**config.mk**
```make
export PLATFORM = asap7
export DESIGN_NAME = dcache_flushblock
export DESIGN_NICKNAME = d
export VERILOG_FILES = /design/src/rtl/dcache_pkg.sv /design/src/rtl/spram_be.sv /design/src/rtl/dcache_flushblock.sv
export SDC_FILE = /design/constraint.sdc
export NUM_CORES = 1
export LEC_CHECK = 0
export BUFFER_PORTS_ARGS = -buffer_cell BUFx4_ASAP7_75t_R
export CORE_MARGIN = 1.2
export CORE_UTILIZATION = 60
export CORNER = TC
export CTS_CLUSTER_DIAMETER = 30
export DETAILED_ROUTE_END_ITERATION = 10
export PLACE_DENSITY_LB_ADDON = 0.05
export SLEW_MARGIN = 10
export SYNTH_ARGS = -nofsm -noshare
export SYNTH_HDL_FRONTEND = slang
export SYNTH_HIERARCHICAL = 1
export SYNTH_MINIMUM_KEEP_SIZE = 0
export SYNTH_SLANG_ARGS = --single-unit
```
**constraint.sdc**
```tcl
# times in ps, capacitances in fF
create_clock -name clk -period 1220 [get_ports clk]
set_clock_uncertainty 10 [all_clocks]
set_input_delay 244 -clock clk [delete_from_list [all_inputs] [get_ports clk]]
set_output_delay 244 -clock clk [all_outputs]
set_load 2 [all_outputs]
```
**src/rtl/dcache_pkg.sv**
```systemverilog
// Shared types and helpers for the flushable data-cache storage block:
// flush sequencer states and the byte-lane merge used on partial writes.
package dcache_pkg;

    typedef enum logic [2:0] {
        S_IDLE,
        S_SCAN,
        S_READ,
        S_EMIT,
        S_DONE
    } flush_state_e;

    // Widest word the merge helper handles; callers zero-extend and truncate.
    localparam int MERGE_MAXBITS = 256;

    function automatic logic [MERGE_MAXBITS-1:0] byte_merge(
        input logic [MERGE_MAXBITS-1:0]   old_word,
        input logic [MERGE_MAXBITS-1:0]   new_word,
        input logic [MERGE_MAXBITS/8-1:0] byte_en
    );
        logic [MERGE_MAXBITS-1:0] merged;
        merged = old_word;
        for (int unsigned i = 0; i < MERGE_MAXBITS / 8; i++) begin
            if (byte_en[i]) begin
                merged[8*i +: 8] = new_word[8*i +: 8];
            end
        end
        return merged;
    endfunction

endpackage

```
**src/rtl/spram_be.sv**
```systemverilog
// Single-port byte-enable RAM. Read is combinational from the array, so the
// data seen in a write cycle is the pre-write word (read-first).
module spram_be
    import dcache_pkg::*;
#(
    parameter int DATABITS = 32,
    parameter int MEMSIZE  = 32,
    localparam int AW      = (MEMSIZE > 1) ? $clog2(MEMSIZE) : 1
) (
    input  logic                  clk,
    input  logic                  we,
    input  logic [DATABITS/8-1:0] be,
    input  logic [AW-1:0]         addr,
    input  logic [DATABITS-1:0]   wdata,
    output logic [DATABITS-1:0]   rdata
);

    logic [DATABITS-1:0] mem_q [MEMSIZE];

    // Storage is deliberately not reset so contents survive a block reset.
    always_ff @(posedge clk) begin
        if (we) begin
            mem_q[addr] <= DATABITS'(byte_merge(MERGE_MAXBITS'(mem_q[addr]),
                                                MERGE_MAXBITS'(wdata),
                                                (MERGE_MAXBITS/8)'(be)));
        end
    end

    assign rdata = mem_q[addr];

endmodule

```
**src/rtl/dcache_flushblock.sv**
```systemverilog
// Cache data store with per-word dirty tracking and a flush sequencer that
// walks the array and writes back dirty words over a valid/ready interface.
module dcache_flushblock
    import dcache_pkg::*;
#(
    parameter int DATABITS = 32,
    parameter int ADDRBITS = 5,
    parameter int MEMSIZE  = 2 ** ADDRBITS
) (
    input  logic                  clk,
    input  logic                  reset_n,
    input  logic [ADDRBITS-1:0]   addr,
    input  logic [DATABITS-1:0]   data_in,
    input  logic [DATABITS/8-1:0] byte_en,
    input  logic                  we,
    output logic [DATABITS-1:0]   data_out,
    input  logic                  flush_start,
    output logic                  flush_busy,
    output logic                  flush_done,
    output logic [ADDRBITS-1:0]   flush_addr,
    output logic [DATABITS-1:0]   flush_data,
    output logic                  flush_valid,
    input  logic                  flush_ready,
    output logic [ADDRBITS:0]     dirty_count
);

    localparam int NBYTES = DATABITS / 8;
    localparam int RAM_AW = (MEMSIZE > 1) ? $clog2(MEMSIZE) : 1;
    localparam logic [ADDRBITS-1:0] PTR_LAST = ADDRBITS'(MEMSIZE - 1);

    flush_state_e          state_q, state_d;
    logic [ADDRBITS-1:0]   ptr_q, ptr_d;
    logic [MEMSIZE-1:0]    dirty_q, dirty_d;
    logic [ADDRBITS:0]     dirty_count_q, dirty_count_d;
    logic [DATABITS-1:0]   data_out_q, data_out_d;
    logic [DATABITS-1:0]   flush_data_q, flush_data_d;

    logic                  busy;
    logic                  core_hit;
    logic                  core_wr;
    logic [RAM_AW-1:0]     ram_addr;
    logic                  ram_we;
    logic [NBYTES-1:0]     ram_be;
    logic [DATABITS-1:0]   ram_wdata;
    logic [DATABITS-1:0]   ram_rdata;

    spram_be #(
        .DATABITS (DATABITS),
        .MEMSIZE  (MEMSIZE)
    ) u_ram (
        .clk   (clk),
        .we    (ram_we),
        .be    (ram_be),
        .addr  (ram_addr),
        .wdata (ram_wdata),
        .rdata (ram_rdata)
    );

    always_comb begin
        state_d       = state_q;
        ptr_d         = ptr_q;
        dirty_d       = dirty_q;
        dirty_count_d = dirty_count_q;
        flush_data_d  = flush_data_q;
        flush_valid   = 1'b0;
        flush_done    = 1'b0;

        busy     = (state_q != S_IDLE);
        core_hit = int'(addr) < MEMSIZE;
        core_wr  = !busy && we && (|byte_en) && core_hit;

        // The single RAM port belongs to the sequencer whenever it is active.
        ram_addr  = RAM_AW'(busy ? ptr_q : addr);
        ram_we    = core_wr;
        ram_be    = byte_en;
        ram_wdata = data_in;

        data_out_d = busy ? data_out_q : (core_hit ? ram_rdata : '0);

        if (core_wr) begin
            dirty_d[addr] = 1'b1;
            if (!dirty_q[addr]) begin
                dirty_count_d = dirty_count_q + (ADDRBITS+1)'(1);
            end
        end

        case (state_q)
            S_IDLE: begin
                if (flush_start) begin
                    state_d = S_SCAN;
                    ptr_d   = '0;
                end
            end
            S_SCAN: begin
                if (dirty_q[ptr_q]) begin
                    state_d = S_READ;
                end else if (ptr_q == PTR_LAST) begin
                    state_d = S_DONE;
                end else begin
                    ptr_d = ptr_q + ADDRBITS'(1);
                end
            end
            S_READ: begin
                flush_data_d = ram_rdata;
                state_d      = S_EMIT;
            end
            S_EMIT: begin
                flush_valid = 1'b1;
                if (flush_ready) begin
                    dirty_d[ptr_q] = 1'b0;
                    dirty_count_d  = dirty_count_q - (ADDRBITS+1)'(1);
                    if (ptr_q == PTR_LAST) begin
                        state_d = S_DONE;
                    end else begin
                        state_d = S_SCAN;
                        ptr_d   = ptr_q + ADDRBITS'(1);
                    end
                end
            end
            S_DONE: begin
                flush_done = 1'b1;
                state_d    = S_IDLE;
            end
            default: state_d = S_IDLE;
        endcase
    end

    always_ff @(posedge clk or negedge reset_n) begin
        if (!reset_n) begin
            state_q       <= S_IDLE;
            ptr_q         <= '0;
            dirty_q       <= '0;
            dirty_count_q <= '0;
            data_out_q    <= '0;
            flush_data_q  <= '0;
        end else begin
            state_q       <= state_d;
            ptr_q         <= ptr_d;
            dirty_q       <= dirty_d;
            dirty_count_q <= dirty_count_d;
            data_out_q    <= data_out_d;
            flush_data_q  <= flush_data_d;
        end
    end

    assign flush_busy  = busy;
    assign flush_addr  = ptr_q;
    assign flush_data  = flush_data_q;
    assign data_out    = data_out_q;
    assign dirty_count = dirty_count_q;

endmodule

```
# Yosys cells after proc, flatten, opt, wreduce, memory -nomap -nowiden
# Memory sizes are Yosys's and may differ from the RTL's.
# Cells that the tools add are included.
# W data, S select, Z words.
# op_classes
add_sub_neg	3
n_lt_le_gt_ge	4
eq_ne	9
mux	39
n_bitwise	3
n_reduce_logical	11
# op_table
operator	n
$mux W32	3
$mux W8	8
$and A32 B32 Y32	1
$not A32 Y32	1
$or A32 B32 Y32	1
$mux W5	5
$mux W6	4
$mux W3	5
$pmux W5 S3	1
$lt A5 B6 Y1 const B	2
$pmux W3 S4	1
$bmux W1 S5	2
$demux W1 S5	2
$ge A5 B1 Y1 const B	2
$mux W1	8
$add A6 B1 Y6 const B	1
$eq A3 B2 Y1 const B	2
$ne A2 B2 Y1 const B	3
$reduce_bool A3 Y1	2
$sub A6 B1 Y6 const B	1
$add A5 B1 Y5 const B	1
$eq A5 B5 Y1 const B	1
$logic_and A1 B1 Y1	4
$reduce_and A4 Y1	1
7 further kinds	7
# totals
reg_bits	110
ramBits	1024
out_inout_bits	78
memories	1
# mem_list
name	depth	word_bits	read_ports	rd_ports_with_merged_regs	write_ports	line	rtl
u_ram.mem_q	32	32	1	0	1	spram_be.sv:18	logic [DATABITS-1:0] mem_q [MEMSIZE];

# Depth between registers and ports, before layout
# Gate-level depths: netlist of the first run.
# logic_depth
depth_word	9
depth_mapped	16
ltp_nobuf	10

# By module
# The synthesis of the first run kept the hierarchy.
# modules_own_cells
module	n_inst	cells_per_inst	area_per_inst_um2	seq_area_each_um2
spram_be	1	5105	676.118	298.598
dcache_flushblock	1	654	88.953	41.699

# Worst setup path before layout of the first run
# Ideal clock, no wire load.
# synth_timing
path_type	input port to flip-flop
from	input addr[0]
to	memory u_ram.mem_q[0][7]
arrival_ps	602.8
required_ps	1204.3
path_slack_ps	601.5
stages	12
cell_sequence	BUFx6f BUFx2 AND2x2 AO21x1 BUFx2 AND4x1 BUFx2 AO33x2 OR4x1 OA31x2 BUFx4f AO21x2
# synth_between
elab_chain_cells	4
# synth_rtl
element	line	rtl
start: declaration	dcache_flushblock.sv:12	input logic [ADDRBITS-1:0] addr,
$mux W5 (*)	dcache_flushblock.sv:73	ram_addr = RAM_AW'(busy ? ptr_q : addr);
named net ram_addr[0]	dcache_flushblock.sv:41	logic [RAM_AW-1:0] ram_addr;
$mem_v2 Z32 W32	--	
$mux W8 (2 in a row)	--	
end: declaration	spram_be.sv:18	
# Mark *: on every way through the listed nets, which the timed path passes. The rest lies on a longest branch. The select of a mux whose other input is x is not followed.

# Worst setup path in the final report of the first run
# layout_timing
from	register state_q[2]
to	memory u_ram.mem_q[21][20]
# layout_between
elab_cells_between_ends	10
classes_between	mux: 5; reduce/logical: 4; memory: 1
# layout_rtl
element	line	rtl
start: declaration	dcache_flushblock.sv:31	flush_state_e state_q, state_d;
start signal: assignment	dcache_flushblock.sv:137	state_q <= state_d;
$reduce_bool A3 Y1 (*)	dcache_flushblock.sv:68	busy = (state_q != S_IDLE);
$mux W5 (*)	dcache_flushblock.sv:73	
named net ram_addr[1]	dcache_flushblock.sv:41	
$mem_v2 Z32 W32	--	
$mux W8 (2 in a row)	--	
# Marked as above.

==> out/results.txt, run 1 <==
Clock Path Buffers: 3
violated checks: max-slew violations
Power Density: 6240 mW/mm2
max_slew headroom: -0.438
core area: 0.00126 mm2
post-route insts no fill: 5979
setup tns final: 0 ps
final WL: 18100 um
hold_buf cts: 0
final layout net count: 5647
Starting Density: 0.607
share of cells above drive strength 1: 0.145
detailed placer's ending HPWL: 10300 um
Max stage delay on crit path: 96 ps
CP required: 1309 ps
Synth async-reset ratio: 0.0970
reg2reg setup slack: 327 ps
P_leak: 679 nW
setup ws final: 327 ps
mapped cell area: 765 um2
CP startpoint kind: register
maximum clock rate: 1.12 GHz
root buf cell: BUFx8
Worst EP arrival: 981 ps
Unique masters post-synth: 40
Initial DRC Count: 1394
Final Max Tran Viols: 145
CTS H-tree lvls: 2
GPL Wtd Cong: 0.574
commonest cells in the netlist: 1088 x AO21x1, 1040 x NOR2x1, 1024 x DFFHQNx1
Primary FF master, synth: DFFHQNx1
vias in the first global route: 43282
Worst setup EP type: register
detailed-route via count: 50856
status: finished, violations left
DR WL/cell: 3.03 um
Place WS: 365 ps
ranking of synthesized cells by area: DFFHQNx1 39%, AO21x1 12%, NOR2x1 12%
CTS sink cnt: 1134
CTS tree: done
Std-Cell Rows: 131
Final setup viols: 0
post-route cell area: 780 um2
Crit path top cell by count: BUFx3
die height: 38.1 um
Ys Warns: 33
Tot GR Track Use: 0.145
first-pass GRT wire length: 26100 um
RSZ-0062 raised after global routing: false
DP Cell Count: 5862
Reg clk slew, reported paths: 22 ps
first-pass detailed-route iteration total: 4
Routed Antenna Nets: 0
IO Count: 124
largest net degree at the start of global routing: 133
die area: 0.00145 mm2
Yosys top cell area share: 0.390
Worst-Skew Late Latency: 117 ps
input/output buffers: 123
Syn Inst Count: 5759
max cap viols: 0
Max IR drop VDD: 0.00266 V
routed vias/inst: 8.51
Worst Path Max Fanout: 80
Crit Path Category: register to register
cells along the critical path: AND3x1 > BUFx3 > INVx1 > BUFx3 > AO21x2 > INVx11 > BUFx10 > BUFx24 > OAI21x1 > AO32x1 > OR4x1 > OA31x2 > AO21x1
slew of the pin with the lowest slew margin: 460 ps
most common cell in the netlist: AO21x1
DIE WIDTH: 38.1 um
Resize count post-CTS: 0
Crit-path slowest cell: DFFASRHQNx1
CTS Buf Count: 60
Final min period: 893 ps
area grow syn2layout: 1.94%
register area share after synthesis: 0.445
Final Cycle Share: 0.732
Hold Path Class: register to register
#FFs+latches synth: 1134
GR Overflow Total: 0
diode count: 0
syn avg cell area: 0.133 um2
DRC: 0
cell accounting for the most synthesized area: DFFHQNx1
DP Area: 751 um2
# Post-CTS Setup Buffers: 0
number of failing hold endpoints at the final stage: 0
stage by stage:
step                utilization  power [mW]  hold WS, ps
finish                    0.619        4.86         52.4
global route              0.619        5.00         55.5
CTS                       0.617        4.84         53.5
detailed placement        0.596        4.04         53.4
global placement          0.596        4.03         50.2
floorplan                     -        3.89         47.6
final timing paths:
path,depth (start not counted),endpoint,start
hold reg to reg,1,dirty_q[17],dirty_q[17]
hold / removal,1,dirty_q[17],dirty_q[17]
max in group asynchronous,2,flush_data[23],reset_n
min in group asynchronous,1,dirty_count[4],reset_n
setup reg to reg,13,u_ram/mem_q[21][20],state_q[2]
setup / recovery,13,u_ram/mem_q[21][20],state_q[2]
placed cells by master, fill, tap and decap left out, types with 3 or more instances in the layout:
master / n
DFFASRHQNx1: 110
OA211x2: 14
AND2x2: 85
OR2x2: 171
OR4x1: 71
AOI22x1: 4
AND4x1: 17
NAND2x1: 851
INVx4: 3
BUFx3: 64
XNOR2x1: 6
TIEHIx1: 110
OAI21x1: 145
AO32x1: 135
INVx3: 14
BUFx4: 123
AOI21x1: 4
AO21x1: 1087
AO21x2: 15
AO221x1: 3
INVx1: 141
BUFx10: 20
AND3x1: 45
BUFx24: 5
BUFx8: 10
OA21x2: 39
DFFHQNx1: 1024
OA31x2: 33
BUFx4f: 3
OR3x1: 34
BUFx2: 6
INVx2: 3
BUFx16f: 59
AO33x2: 134
NOR2x1: 1040
BUFx6f: 7
report_power, final:
group	internal [mW]	leakage [nW]	switching, mW
registers	1.68	241	0.248
logic	0.914	398	1.19
clock network	0.430	40.1	0.395
cell families (layout without fill, tap and decap cells):
| logic type | Yosys count | count (layout) | share of synthesized area |
|---|---|---|---|
| compound gates | 1620 | 1620 | 0.215 |
| flops | 1134 | 1134 | 0.445 |
| buf+inv | 680 | 463 | 0.0721 |
| xor+xnor | 6 | 6 | 0.00137 |
| simple gates | 2318 | 2318 | 0.267 |
| other cells | 1 | 110 | 0.0000572 |
worst max-delay path: cells and delay by family, from the launching register on:
kind | cells | cell delay (ps)
buffers and inverters | 6 | 298
DFF | 1 | 96
AOI/OAI and AO/OA | 5 | 256
and+or+nand+nor | 2 | 86
state kept, by name (all words and copies together) (netlist names):
register and count:
dirty_q 32, dirty_count 6, flush_addr 5, data_out 32, state_q 3, flush_data 32, u_ram/mem_q 1024
metal layers:
layer | wire length (um) | GRT usage | up-vias
M7 | 0 | 0 | -
M6 | 0 | 0 | 0
M5 | 280 | 0.0168 | 0
M4 | 2160 | 0.0364 | 225
M3 | 8630 | 0.292 | 3191
M2 | 7060 | 0.362 | 28610
M1 | - | - | 18830
cell type report:
| type | instances | area, um2 |
|---|---|---|
| Clock buffer | 92 | 24.6 |
| Clock inverter | 20 | 2.08 |
| Fill cell | 6632 | 481 |
| Inverter | 146 | 6.63 |
| Multi-Input combinational cell | 3944 | 370 |
| Sequential cell | 1134 | 340 |
| Tap cell | 328 | 9.56 |
| Tie cell | 110 | 4.81 |
| Timing Repair Buffer | 205 | 22.4 |
No activity file was read; power rests on OpenSTA's default activity.
==> inputs of run 2 (changes only) <==
Settings changed: ABC_AREA set to 1, CORE_UTILIZATION 60 to 57.
Clock period 1220 ps to 798 ps, I/O delays scaled along.
==> out/results.txt, run 2 <==
hold path startpoint: dirty_q[28]
Top delay family on crit path: compound AO/OA/AOI/OAI gates
most common cell in the netlist: AOI21x1
Max IR drop VDD: 0.00491 V (+85%)
DR WL/cell: 2.54 um (-16%)
Crit-path slowest cell: DFFASRHQNx1
routed vias/inst: 7.43 (-13%)
DRC: 0 (unchanged)
final hold slack: 54.2 ps (+1.78 ps)
P_leak: 786 nW (+16%)
cells along the critical path: NAND2x1 > NOR2x1 > NOR2x1 > AO21x2 > BUFx10 > BUFx24 > AOI21x1 > OAI21x1 > NAND2x1 > NOR2x1 > NAND2x2 > AOI21x1 > BUFx6f > AOI21x1
maximum clock rate: 1.40 GHz (+25%)
input/output buffers: 123 (unchanged)
GPL Wtd Cong: 0.565 (-1.4%)
register area share after synthesis: 0.373 (-0.0720)
detailed-route via count: 58296 (+15%)
Std-Cell Rows: 147 (+12%)
#FFs+latches synth: 1134 (unchanged)
adder-cell share of the synthesized area: 0 (unchanged)
syn avg cell area: 0.122 um2 (-7.9%)
Power Density: 9350 mW/mm2 (+50%)
Worst EP arrival: 785 ps (-196 ps)
CTS sink cnt: 1134 (unchanged)
WHS Endpoint: dirty_q[28]
switch share: 0.436 (+0.0580)
WP buf/inv: 3 (-3)
slew of the pin with the lowest slew margin: 274 ps (-186 ps)
Int Power: 4.95 mW (+64%)
number of failing hold endpoints at the final stage: 0 (unchanged)
Register-to-Register Path Depth: 14 (+1)
mapped cell area: 913 um2 (+19%)
core area: 0.00159 mm2 (+26%)
reg2reg start: state_q[2]
setup tns final: 0 ps (unchanged)
max_slew headroom: 0.142 (+0.581)
most common cell after layout, fill and taps aside: AOI21x1
DP Cell Count: 7728 (+32%)
first-pass detailed-route iteration total: 4 (unchanged)
Yosys top cell area share: 0.327 (-0.0632)
Final setup viols: 0 (unchanged)
Final Cycle Share: 0.896 (+0.164)
max cap viols: 0 (unchanged)
Clock Path Buffers: 3 (unchanged)
Largest register FFs: 1024 (unchanged)
Reg clk slew, reported paths: 17 ps (-5 ps)
Ys Warns: 33 (unchanged)
CTS H-tree lvls: 3 (+1)
detailed placer's ending HPWL: 12800 um (+24%)
Tot GR Track Use: 0.131 (-0.0134)
die height: 42.4 um (+11%)
area grow syn2layout: 2.83%
Hold Crit Depth: 1 (unchanged)
most frequent cells in the layout: 1599 x AOI21x1, 1221 x NAND2x1, 1167 x INVx1
Synth async-reset ratio: 0.0970 (unchanged)
reg2reg setup slack: 83 ps (-244 ps)
Flop pwr share: 0.346 (-0.051)
Initial DRC Count: 686 (-51%)
Starting Density: 0.576 (-0.0313)
Max stage delay on crit path: 75 ps (-21 ps)
commonest cells in the netlist: 1599 x AOI21x1, 1221 x NAND2x1, 1167 x INVx1
largest net degree at the start of global routing: 83 (-38%)
reg-to-reg endpoint: u_ram/mem_q[4][21]
root buf cell: BUFx8
clock power share: 0.154 (-0.016)
Hold Path Class: register to register
Largest Register: u_ram/mem_q
hold_buf cts: 0 (unchanged)
RSZ-0062 raised after global routing: false
XOR/XNOR Fraction of Synth Area: 0.000878 (-0.000494)
Worst-Skew Late Latency: 106 ps (-12 ps)
M4 Routed Length: 1730 um (-20%)
net switching power: 3.82 mW (+110%)
M3 wire length: 9680 um (+12%)
simple-gate share of the synthesized area: 0.247 (-0.0195)
Worst Path Max Fanout: 56 (-30%)
Routed Antenna Nets: 0 (unchanged)
post-route insts no fill: 7850 (+31%)
Place WS: 129 ps (-237 ps)
Overall Power: 8.78 mW (+80%)
complex-gate fraction of the synthesized area: 0.258 (+0.0431)
DRT M2 WL: 8240 um (+17%)
first-pass GRT wire length: 29600 um (+13%)
cell accounting for the most synthesized area: DFFHQNx1
Crit Path Category: register to register
Unique masters post-synth: 36 (-10%)
CTS tree: done
status: finished clean
Final Max Tran Viols: 0 (-100%)
Syn Inst Count: 7461 (+30%)
Final min period: 715 ps (-178 ps)
combinational power share: 0.500 (+0.067)
main combinational cell family by area after synthesis: compound AO/OA/AOI/OAI gates
die area: 0.00180 mm2 (+24%)
DIE WIDTH: 42.4 um (+11%)
diode count: 0 (unchanged)
IO Count: 124 (unchanged)
setup ws final: 83.3 ps (-244 ps)
CTS Buf Count: 67 (+12%)
Primary FF master, synth: DFFHQNx1
share of cells above drive strength 1: 0.0885 (-0.0566)
final WL: 19900 um (+9.8%)
ranking of synthesized cells by area: DFFHQNx1 33%, AOI21x1 20%, NAND2x1 12%
Resize count post-CTS: 0 (unchanged)
CP startpoint kind: register
final layout net count: 7476 (+32%)
vias in the first global route: 50390 (+16%)
CP required: 868 ps (-440 ps)
GR Overflow Total: 0 (unchanged)
Worst setup EP type: register
# Post-CTS Setup Buffers: 0 (unchanged)
-- run 2: cell count changes in the layout (fill, tap and decap cells not counted), moves of 135 or more --
cell	delta
AOI21x1	+1595
NAND2x1	+370
AO32x1	-135
INVx1	+1026
AO21x1	-1016
OR2x2	-171
-- run 2: layout make-up --
cell class,count,area (um2)
repair buffers,345,39.6
well taps,368,10.7
clock inverters,16,1.30
multi-input cells,4591,462
flip-flops and latches,1134,340
clock buffers,105,27.6
fillers,8708,647
tie cells,110,4.81
inverters,1181,52.4
-- run 2: cells by family after synthesis --
group	after synthesis
and+or+nand+nor	2547
AOI/OAI and AO/OA	2039
buffers and inverters	1735
DFF	1134
xor gates and xnor gates	5
other	1
-- run 2: power by group through the flow --
| stage | registers [mW] | clock network [mW] | logic [mW] |
|---|---|---|---|
| after floorplan | 3.08 | 0 | 4.05 |
| final | 3.04 | 1.35 | 4.39 |
| after detailed placement | 3.10 | 0 | 4.37 |
| after global placement | 3.10 | 0 | 4.34 |
| after CTS | 3.04 | 1.36 | 4.39 |
| after global routing | 3.06 | 1.40 | 4.61 |
-- run 2: per-layer routing --
| metal | vias to the layer above | GRT usage | part of all wire |
|---|---|---|---|
| M6 | 2 | 0 | 0.00020 |
| M5 | 4 | 0.0148 | 0.012 |
| M7 | - | 0 | 0.00010 |
| M1 | 22645 | - | - |
| M3 | 2666 | 0.270 | 0.49 |
| M2 | 32793 | 0.332 | 0.41 |
| M4 | 186 | 0.0207 | 0.087 |
-- run 2: how the worst max path moves through the flow --
stage,from,to,slack (ps),depth (start not counted)
after floorplan,state_q[2],u_ram/mem_q[1][23],270,15
after global placement,addr[1],u_ram/mem_q[15][18],120,12
after detailed placement,addr[1],u_ram/mem_q[6][21],129,11
after CTS,state_q[0],u_ram/mem_q[0][26],120,15
after global routing,state_q[0],u_ram/mem_q[4][21],76,15
final,state_q[2],u_ram/mem_q[4][21],83,14
-- run 2: stage by stage --
step,util,cell area [um2]
after floorplan,-,918
after global placement,0.573,909
after detailed placement,0.573,909
after CTS,0.592,938
after global routing,0.592,939
final,0.592,939
-- run 2: worst reg2reg max path: stages, from the launching register on --
cell and delay [ps]:
DFFASRHQNx1 75, NAND2x1 19, NOR2x1 65, NOR2x1 30, AO21x2 59, BUFx10 56, BUFx24 62, AOI21x1 94
OAI21x1 15, NAND2x1 21, NOR2x1 21, NAND2x2 27, AOI21x1 57, BUFx6f 56, AOI21x1 23
==> inputs of run 3 (changes only) <==
Settings changed: CELL_PAD_IN_SITES_DETAIL_PLACEMENT set to 0, CELL_PAD_IN_SITES_GLOBAL_PLACEMENT set to 1, CORE_UTILIZATION 57 to 46, SYNTH_HIERARCHICAL 1 to not set, SYNTH_MINIMUM_KEEP_SIZE 0 to not set.
==> out/results.txt, run 3 <==
DR WL/cell: 3.20 um (+26%)
DIE WIDTH: 47.8 um (+13%)
DRC: 0 (unchanged)
reg-to-reg endpoint: u_ram.mem_q[17][18]
post-route insts no fill: 7976 (+1.6%)
# Post-CTS Setup Buffers: 0 (unchanged)
Worst-Skew Late Latency: 100 ps (-6 ps)
Overall Power: 10.1 mW (+15%)
CP startpoint kind: register
Yosys top cell area share: 0.315 (-0.0124)
Reg clk slew, reported paths: 16 ps (about the same)
RSZ-0062 raised after global routing: false
CTS sink cnt: 1134 (unchanged)
root buf cell: BUFx16f
GPL Wtd Cong: 0.565 (about the same)
detailed placer's ending HPWL: 16500 um (+29%)
#FFs+latches synth: 1134 (unchanged)
Final Core Density: 0.485 (-0.107)
GR Overflow Total: 0 (unchanged)
Unique masters post-synth: 37 (+2.8%)
Syn Inst Count: 7551 (+1.2%)
max cap viols: 0 (unchanged)
share of cells above drive strength 1: 0.113 (+0.0244)
M3 wire length: 12800 um (+33%)
final hold slack: 57.1 ps (+2.91 ps)
Final setup viols: 0 (unchanged)
CTS H-tree lvls: 3 (unchanged)
ranking of synthesized cells by area: DFFHQNx1 31%, AOI21x1 20%, OAI21x1 16%
die height: 47.8 um (+13%)
P_leak: 833 nW (+6.0%)
most frequent cells in the layout: 1590 x AOI21x1, 1315 x OAI21x1, 1167 x INVx1
Largest Register: u_ram.mem_q
Fillers: 10616 (+22%)
diode count: 0 (unchanged)
DP Cell Count: 7852 (+1.6%)
Worst setup EP type: register
Initial DRC Count: 802 (+17%)
cell accounting for the most synthesized area: DFFHQNx1
Std-Cell Rows: 167 (+14%)
Power Density: 10200 mW/mm2 (+8.6%)
routed vias/inst: 8.07 (+8.7%)
Final min period: 666 ps (-49.0 ps)
Resize count post-CTS: 0 (unchanged)
largest net degree at the start of global routing: 59 (-29%)
Final Cycle Share: 0.834 (-0.0615)
commonest cells in the netlist: 1590 x AOI21x1, 1315 x OAI21x1, 1166 x INVx1
detailed-route via count: 64378 (+10%)
slew of the pin with the lowest slew margin: 260 ps (-14.4 ps)
Crit Path Category: register to register
first-pass detailed-route iteration total: 4 (unchanged)
maximum clock rate: 1.50 GHz (+7.4%)
Clock Path Buffers: 3 (unchanged)
first-pass GRT wire length: 36500 um (+23%)
hold_buf cts: 0 (unchanged)
Hold Crit Depth: 3 (+2)
Starting Density: 0.464 (-0.112)
Register-to-Register Path Depth: 13 (-1)
area grow syn2layout: 4.59%
core area: 0.00205 mm2 (+29%)
reg2reg setup slack: 132 ps (+49 ps)
M4 Routed Length: 1830 um (+5.5%)
status: finished clean
Largest register FFs: 1024 (unchanged)
number of failing hold endpoints at the final stage: 0 (unchanged)
Routed Antenna Nets: 0 (unchanged)
CTS Buf Count: 69 (+3.0%)
Final Max Tran Viols: 0 (unchanged)
Hold Path Class: register to register
final layout net count: 7551 (+1.0%)
Worst EP arrival: 739 ps (-46 ps)
DRT M2 WL: 10600 um (+29%)
Ys Warns: 1 (-97%)
most common cell after layout, fill and taps aside: AOI21x1
register area share after synthesis: 0.359 (-0.0141)
final WL: 25600 um (+28%)
hold path startpoint: u_ram.mem_q[0][10]
CP required: 872 ps (+3 ps)
Worst Path Max Fanout: 50 (-11%)
setup tns final: 0 ps (unchanged)
most common cell in the netlist: AOI21x1
WHS Endpoint: u_ram.mem_q[0][10]
IO Count: 124 (unchanged)
Primary FF master, synth: DFFHQNx1
mapped cell area: 949 um2 (+3.9%)
Tot GR Track Use: 0.133 (+0.00142)
input/output buffers: 123 (unchanged)
CTS tree: done
syn avg cell area: 0.126 um2 (+2.7%)
die area: 0.00229 mm2 (+27%)
max_slew headroom: 0.187 (+0.0451)
reg2reg start: state_q[0]
Max IR drop VDD: 0.00408 V (-17%)
Synth async-reset ratio: 0.0970 (unchanged)
vias in the first global route: 54711 (+8.6%)
run 3: cell types whose count changed after synthesis, moves of 45 or more:
cell	previous run	this run
BUFx2	242	468
BUFx6f	158	109
BUFx4f	62	2
NAND2x1	1221	112
NAND2x2	33	84
NOR2x1	1163	1118
OA21x2	70	21
OAI21x1	276	1315
run 3: cell families after synthesis:
kind of cell    share of synthesized area
compound gates                      0.374
buf+inv                             0.117
simple gates                        0.150
other cells                     0.0000461
xor+xnor                         0.000507
flops                               0.359
run 3: cell type report:
class | instances | area [um2] | share of cell area
well taps | 418 | 12.2 | 0.0123
inverters | 1173 | 51.6 | 0.0520
multi-input cells | 4576 | 497 | 0.501
clock inverters | 7 | 0.554 | 0.000558
tie cells | 110 | 4.81 | 0.00485
clock buffers | 117 | 35.0 | 0.0353
flip-flops and latches | 1134 | 340 | 0.343
repair buffers | 441 | 50.6 | 0.0510
run 3: worst max-delay path by stage:
stage / from / end / slack [ps] / cells past startpoint
finish: state_q[0] / u_ram.mem_q[17][18] / 132 / 13
global route: state_q[0] / u_ram.mem_q[9][18] / 111 / 13
CTS: state_q[0] / u_ram.mem_q[28][3] / 136 / 12
detailed placement: addr[4] / u_ram.mem_q[29][3] / 124 / 12
global placement: addr[4] / u_ram.mem_q[11][3] / 125 / 12
floorplan: addr[0] / u_ram.mem_q[19][14] / 294 / 11
run 3: worst max-delay path: stages (launching register included):
cell and delay (ps):
DFFASRHQNx1 111, INVx4 45, OAI21x1 30, OAI21x1 45, INVx13 33, BUFx3 75
AOI21x1 27, OAI21x1 18, NAND2x1 16, NOR2x2 15, NAND2x2 18, AOI21x1 63
BUFx3 53, AOI21x1 14
run 3: routing by layer:
metal | vias up | GRT usage | share of wire
M3 | 2777 | 0.279 | 0.50
M6 | 0 | 0 | 0
M5 | 0 | 0.0138 | 0.011
M2 | 37575 | 0.328 | 0.42
M4 | 212 | 0.0215 | 0.072
M1 | 23814 | - | -
M7 | - | 0 | 0
run 3: per-stage QoR:
step                      cell area [um2]  worst slack [ps]
after global placement                957               125
after detailed placement              957               124
final                                 992               132
after CTS                             992               136
after floorplan                       954               294
after global routing                  992               111
run 3: where the power goes:
| group | leakage [nW] | switching (mW) | total [mW] | internal [mW] |
|---|---|---|---|---|
| combinational | 529 | 3.74 | 5.33 | 1.58 |
| sequential | 248 | 0.210 | 3.16 | 2.95 |
| clock | 55.6 | 0.632 | 1.59 | 0.961 |
| total | 833 | 4.59 | 10.1 | 5.49 |
